File: src/rtl/wb_write_buffer_if.sv
`default_nettype none
// ============================================================================
// Module      : wb_write_buffer_if
// Description : Retire-side request, register-file drain and bypass-lookup
//               signals of the write-back buffer.
// Revision    : 1.0 - initial release
// ============================================================================
interface wb_write_buffer_if #(
    parameter int DEPTH = 4,
    parameter int XLEN  = 32,
    parameter int REG_W = 5
);
    logic                       in_valid;
    logic                       in_ready;
    logic [REG_W-1:0]           in_reg;
    logic [XLEN-1:0]            in_data;
    logic                       wr_stall;
    logic                       wr_en;
    logic [REG_W-1:0]           wr_reg;
    logic [XLEN-1:0]            wr_data;
    logic [REG_W-1:0]           lookup_reg_1;
    logic [REG_W-1:0]           lookup_reg_2;
    logic                       hit_1;
    logic [XLEN-1:0]            hit_data_1;
    logic                       hit_2;
    logic [XLEN-1:0]            hit_data_2;
    logic [$clog2(DEPTH):0]     count;

    modport slave (
        input  in_valid, in_reg, in_data, wr_stall, lookup_reg_1, lookup_reg_2,
        output in_ready, wr_en, wr_reg, wr_data, hit_1, hit_data_1, hit_2,
               hit_data_2, count
    );

    modport master (
        output in_valid, in_reg, in_data, wr_stall, lookup_reg_1, lookup_reg_2,
        input  in_ready, wr_en, wr_reg, wr_data, hit_1, hit_data_1, hit_2,
               hit_data_2, count
    );
endinterface
`default_nettype wire

File: src/rtl/wb_write_buffer.sv
`default_nettype none
// ============================================================================
// Module      : wb_write_buffer
// Description : In-order write-back FIFO in front of the register file write
//               port, with youngest-match bypass for two read indices.
// Revision    : 1.0 - initial release
// ============================================================================
module wb_write_buffer #(
    parameter int DEPTH = 4,
    parameter int XLEN  = 32,
    parameter int REG_W = 5
) (
    input  wire logic           clk,
    input  wire logic           reset,
    wb_write_buffer_if.slave    bus
);
    localparam int PTR_W = $clog2(DEPTH);
    localparam int CNT_W = PTR_W + 1;
    localparam logic [CNT_W-1:0] C_DEPTH = CNT_W'(DEPTH);

    logic [REG_W-1:0] reg_q  [DEPTH];
    logic [XLEN-1:0]  data_q [DEPTH];
    logic [PTR_W-1:0] wr_ptr_q, rd_ptr_q;
    logic [CNT_W-1:0] count_q, count_d;

    logic             in_ready, empty, wr_en, push;
    logic [PTR_W-1:0] idx;
    logic             hit_1, hit_2;
    logic [XLEN-1:0]  hit_data_1, hit_data_2;

    always_comb begin
        in_ready   = !reset && (count_q < C_DEPTH);
        empty      = (count_q == '0);
        wr_en      = !reset && !empty && !bus.wr_stall;
        // x0 requests complete the handshake but are never stored.
        push       = bus.in_valid && in_ready && (bus.in_reg != '0);
        count_d    = count_q + CNT_W'(push) - CNT_W'(wr_en);
        hit_1      = 1'b0;
        hit_2      = 1'b0;
        hit_data_1 = '0;
        hit_data_2 = '0;
        idx        = '0;
        // Walk oldest to youngest so the last match seen is the youngest.
        for (int k = 0; k < DEPTH; k++) begin
            idx = rd_ptr_q + PTR_W'(k);
            if (!reset && (CNT_W'(k) < count_q)) begin
                if ((bus.lookup_reg_1 != '0) && (reg_q[idx] == bus.lookup_reg_1)) begin
                    hit_1      = 1'b1;
                    hit_data_1 = data_q[idx];
                end
                if ((bus.lookup_reg_2 != '0) && (reg_q[idx] == bus.lookup_reg_2)) begin
                    hit_2      = 1'b1;
                    hit_data_2 = data_q[idx];
                end
            end
        end
    end

    assign bus.in_ready   = in_ready;
    assign bus.wr_en      = wr_en;
    assign bus.wr_reg     = (!reset && !empty) ? reg_q[rd_ptr_q]  : '0;
    assign bus.wr_data    = (!reset && !empty) ? data_q[rd_ptr_q] : '0;
    assign bus.hit_1      = hit_1;
    assign bus.hit_2      = hit_2;
    assign bus.hit_data_1 = hit_data_1;
    assign bus.hit_data_2 = hit_data_2;
    assign bus.count      = reset ? '0 : count_q;

    always_ff @(posedge clk) begin
        if (reset) begin
            wr_ptr_q <= '0;
            rd_ptr_q <= '0;
            count_q  <= '0;
        end else begin
            if (push) begin
                wr_ptr_q <= wr_ptr_q + 1'b1;
            end
            if (wr_en) begin
                rd_ptr_q <= rd_ptr_q + 1'b1;
            end
            count_q <= count_d;
        end
    end

    // Entry storage carries no reset; occupancy alone defines validity.
    always_ff @(posedge clk) begin
        if (push) begin
            reg_q[wr_ptr_q]  <= bus.in_reg;
            data_q[wr_ptr_q] <= bus.in_data;
        end
    end
endmodule
`default_nettype wire

File: src/flat_wrapper.sv
// flat-port wrapper written by rule: the top's interface ports become plain ports
module wb_write_buffer_flat 
#(
    parameter int DEPTH = 4,
    parameter int XLEN  = 32,
    parameter int REG_W = 5
)
  (clk, reset, bus_in_valid, bus_in_reg, bus_in_data, bus_wr_stall, bus_lookup_reg_1, bus_lookup_reg_2, bus_in_ready, bus_wr_en, bus_wr_reg, bus_wr_data, bus_hit_1, bus_hit_data_1, bus_hit_2, bus_hit_data_2, bus_count);
  wb_write_buffer_if #(.DEPTH(DEPTH), .XLEN(XLEN), .REG_W(REG_W)) bus_i ();
  input  wire logic clk;
  input  wire logic reset;
  input wire logic [$bits(bus_i.in_valid)-1:0] bus_in_valid;
  input wire logic [$bits(bus_i.in_reg)-1:0] bus_in_reg;
  input wire logic [$bits(bus_i.in_data)-1:0] bus_in_data;
  input wire logic [$bits(bus_i.wr_stall)-1:0] bus_wr_stall;
  input wire logic [$bits(bus_i.lookup_reg_1)-1:0] bus_lookup_reg_1;
  input wire logic [$bits(bus_i.lookup_reg_2)-1:0] bus_lookup_reg_2;
  output wire logic [$bits(bus_i.in_ready)-1:0] bus_in_ready;
  output wire logic [$bits(bus_i.wr_en)-1:0] bus_wr_en;
  output wire logic [$bits(bus_i.wr_reg)-1:0] bus_wr_reg;
  output wire logic [$bits(bus_i.wr_data)-1:0] bus_wr_data;
  output wire logic [$bits(bus_i.hit_1)-1:0] bus_hit_1;
  output wire logic [$bits(bus_i.hit_data_1)-1:0] bus_hit_data_1;
  output wire logic [$bits(bus_i.hit_2)-1:0] bus_hit_2;
  output wire logic [$bits(bus_i.hit_data_2)-1:0] bus_hit_data_2;
  output wire logic [$bits(bus_i.count)-1:0] bus_count;
  assign bus_i.in_valid = bus_in_valid;
  assign bus_i.in_reg = bus_in_reg;
  assign bus_i.in_data = bus_in_data;
  assign bus_i.wr_stall = bus_wr_stall;
  assign bus_i.lookup_reg_1 = bus_lookup_reg_1;
  assign bus_i.lookup_reg_2 = bus_lookup_reg_2;
  assign bus_in_ready = bus_i.in_ready;
  assign bus_wr_en = bus_i.wr_en;
  assign bus_wr_reg = bus_i.wr_reg;
  assign bus_wr_data = bus_i.wr_data;
  assign bus_hit_1 = bus_i.hit_1;
  assign bus_hit_data_1 = bus_i.hit_data_1;
  assign bus_hit_2 = bus_i.hit_2;
  assign bus_hit_data_2 = bus_i.hit_data_2;
  assign bus_count = bus_i.count;
  wb_write_buffer #(.DEPTH(DEPTH), .XLEN(XLEN), .REG_W(REG_W)) u_core (.clk(clk), .reset(reset), .bus(bus_i));
endmodule
File: config.mk
export PLATFORM = ihp-sg13g2
export DESIGN_NAME = wb_write_buffer_flat
export DESIGN_NICKNAME = d
export VERILOG_FILES = /design/src/rtl/wb_write_buffer_if.sv /design/src/rtl/wb_write_buffer.sv /design/src/flat_wrapper.sv
export SDC_FILE = /design/constraint.sdc
export NUM_CORES = 1
export LEC_CHECK = 0
export BUFFER_PORTS_ARGS = -buffer_cell sg13g2_buf_2
export CAP_MARGIN = 20
export CORE_UTILIZATION = 50
export CTS_BUF_LIST = sg13g2_buf_8
export DETAILED_ROUTE_END_ITERATION = 8
export GPL_ROUTABILITY_DRIVEN = 0
export PLACE_DENSITY = 0.72
export SLEW_MARGIN = 20
export SYNTH_ARGS = -nofsm -noshare
export SYNTH_HDL_FRONTEND = slang
export SYNTH_SLANG_ARGS = --single-unit
File: constraint.sdc
create_clock -name clk -period 2 [get_ports clk]
set_input_delay 0.2 -clock clk [delete_from_list [all_inputs] [get_ports clk]]
set_output_delay 0.2 -clock clk [all_outputs]
set_load 0.03 [all_outputs]
==> impl_results.md <==
* Area share of the largest cell type after synthesis at 0.3158
* GR Util Metal3 at 0.1635
* #FFs+latches synth at 157
* Largest net degree at the start of global routing at 17
* Synth Warn # at 1
* R2R cell count at 7
* Final setup viols at 66
* Distinct cells, synth at 35
* Cells after Synth at 1214
* Peak supply drop at 7.128 mV
* WP data required at 1.80 ns
* Vias in the first global route at 10750
* Placed insts at 1427
* Initial antenna violation count at 0
* First-pass GRT wire length at 82720 um
* CTS Buffer Depth at 3
* WP data arrival at 2.13 ns
* Max-fanout violation count at 1
* Hold Crit Class: in -> reg
* CTS tree: built
* Final hold viol count at 0
* Clk root buf: buf_8
* Hold_buf cts at 0
* Die H at 255.7 um
* Final Cycle Share at 1.164
* CP Max Fanout at 7
* Hpwl dp at 42220 um
* Total negative slack at -14.99 ns
* Area Growth Syn to Fin at 15.97%
* Slew Limit Fails at 0
* Cell leakage power at 1489 nW
* CP endpoint kind: primary output
* Largest cells by area after synthesis: dfrbpq_1, mux4_1, mux2_1, o21ai_1, buf_1
* Register-to-register setup slack at 0.21 ns
* Worst reg2reg startpoint: u_core.count_q[2]
* Worst Setup EP: bus_hit_data_2[14]
* PwrDens at 388.3 nW/um^2
* Outcome: complete, but fails checks
* Total CTS buffers at 49
* Pre-antenna DRT Iters at 5
* Crit path launch type: register
* GR Util All Layers at 0.1092
* Area leader, netlist: dfrbpq_1
* Die area at 65380 sq um
* Worst-Margin Slew at 0.5334 ns
* Fin cells at 1525
* Via-to-Cell Ratio at 6.993
* Min Tclk post-route at 2.328 ns
* Mean cell area of the mapped netlist at 20.06 sq um
* Clk pin slew, worst setup/hold paths at 0.03 ns
* Drt total wl at 55670 um
* Number of I/O pins at 159
* Tap cells at 0
* Final setup margin at -0.3279 ns
* Critical Path Source: u_core.rd_ptr_q[0]
* Achievable Freq at 0.4296 GHz
* RSZ-0062 raised after global routing: true
* Die Wd at 255.7 um
* Final #Nets at 1575
* Number of nets with antenna violations after routing at 0
* Wire length per cell at 36.50 um
* Syn Std Cell Area at 24350 sq um
* Critical path class: reg -> out
* DRC at 0
* Proportion of layout cells with a drive suffix above 1 at 0.2387
* Failing checks: max-fanout violations, negative setup slack
* Site Rows at 58
* # H-tree levels at 5
* Global routing usage on Metal2 at 0.2753
* R2R Path End: u_core.data_q[3][13]
* Seq/Total Area, Yosys at 0.3158
* N_diodes at 0
* GR peak layer: Metal2
* # port buffers at 158
* Later-pin clock latency in the skew report at 0.31 ns
* Clock Sinks at 157
* Vias after detailed routing at 10665
* Grt ovf at 0
* Clock Skew at 0.005544 ns
* Max-Cap Viols at 0
* Core area at 48300 sq um
* GR Util Metal4 at 0.01053
* Relative slew slack at 0.7873
* Initial Util at 0.5042
* Initial drt markers at 929
-- metrics by stage --
step                instance area [sq um]  utilization  setup WS [ns]  hold WS (ns)  power [mW]
floorplan                           25490            -         0.2332        0.3115       7.808
global placement                    25330       0.5244        -0.1641        0.3439       7.938
detailed placement                  25330       0.5244        -0.1914        0.3491       8.026
CTS                                 27740       0.5743        -0.2775       0.06271       10.89
global route                        28240       0.5847        -0.4453       0.05573       11.34
finish                              28240       0.5847        -0.3279       0.08102       10.97
-- cells in the mapped netlist (all sizes together) --
| cell type | number |
|---|---|
| nor4 | 8 |
| buf | 305 |
| mux2 | 149 |
| nand3 | 1 |
| a221oi | 66 |
| or2 | 1 |
| nand4 | 9 |
| dlygate4sd2 | 2 |
| nand2b | 2 |
| o21ai | 132 |
| and3 | 1 |
| and2 | 39 |
| nor3 | 5 |
| xor2 | 16 |
| and4 | 3 |
| mux4 | 148 |
| nor2 | 12 |
| or4 | 3 |
| a21oi | 7 |
| inv | 3 |
| tiehi | 1 |
| or3 | 5 |
| nor2b | 37 |
| dfrbpq | 157 |
| nand2 | 76 |
| xnor2 | 26 |
-- kinds of logic after synthesis --
family                 share of synthesized area
multiplexers                              0.3426
flip-flops                                0.3158
other                                  0.0002980
XOR/XNOR                                 0.02503
AND/OR/NAND/NOR                          0.07518
buffers and inverters                     0.1500
AO/OA/AOI/OAI                            0.09112
-- flip-flops by register name, summed over array words and instances (netlist names), named ones only --
signal / count
u_core.data_q: 128
u_core.reg_q: 20
u_core.count_q: 3
u_core.rd_ptr_q: 2
u_core.wr_ptr_q: 2
-- how the worst min path moves through the flow --
stage / from / endpoint / cells past startpoint
after floorplan: bus_wr_stall / u_core.count_q[2] / 2
after CTS: bus_wr_stall / u_core.count_q[2] / 3
final: bus_wr_stall / u_core.count_q[2] / 3
after global routing: bus_wr_stall / u_core.count_q[2] / 3
after global placement: u_core.data_q[3][25] / u_core.data_q[3][25] / 1
after detailed placement: u_core.data_q[1][11] / u_core.data_q[1][11] / 1
-- what timing repair did --
item | CTS | global route
gates cloned | 0 | 0
setup buffers | 30 | 20
setup endpoints to repair | 79 | 123
resized for setup | 122 | 36
pin swaps | 77 | 68
-- cell type report --
cell class,instances,area (sq um)
Timing Repair Buffer,410,5142
Multi-Input combinational cell,746,13070
Clock buffer,49,1156
Fill cell,2411,20060
Clock inverter,3,16.33
Tie cell,157,1139
Sequential cell,157,7699
Inverter,3,16.33
-- power breakdown --
part           internal, mW  switching (mW)  total, mW
Sequential             5.17           0.570       5.74
Clock                  1.80            1.02       2.82
Combinational          1.47           0.932       2.41
Total                  8.44            2.53       11.0
-- layout by cell type, fill, tap and decap left out, drive strengths merged --
cell type  synthesis  routed
and4               3       3
nand2b             2       2
nor2b             37      37
nor2              12      12
a21oi              7       7
and2              39      39
a221oi            66      66
tiehi              1     157
dfrbpq           157     157
buf              305     459
nor4               8       8
or3                5       5
mux2             149     149
xor2              16      16
or2                1       1
mux4             148     148
and3               1       1
inv                3       6
or4                3       3
o21ai            132     132
nor3               5       5
nand3              1       1
nand2             76      76
xnor2             26      26
nand4              9       9
-- worst max-delay path, stage by stage (launching register included) --
cell and delay [ns]:
dfrbpq_2 0.20, buf_8 0.10, mux4_1 0.25, xor2_1 0.13, nor4_2 0.21, and4_2 0.30, buf_16 0.12, buf_16 0.08
a221oi_1 0.04, o21ai_1 0.20, buf_2 0.18
-- routing by layer --
layer / vias to the layer above / wire (um)
Metal5: - / 16
Metal3: 534 / 23370
Metal2: 4992 / 28400
Metal1: 5135 / -
Metal4: 4 / 3882
(Power assumes the default switching activity.)
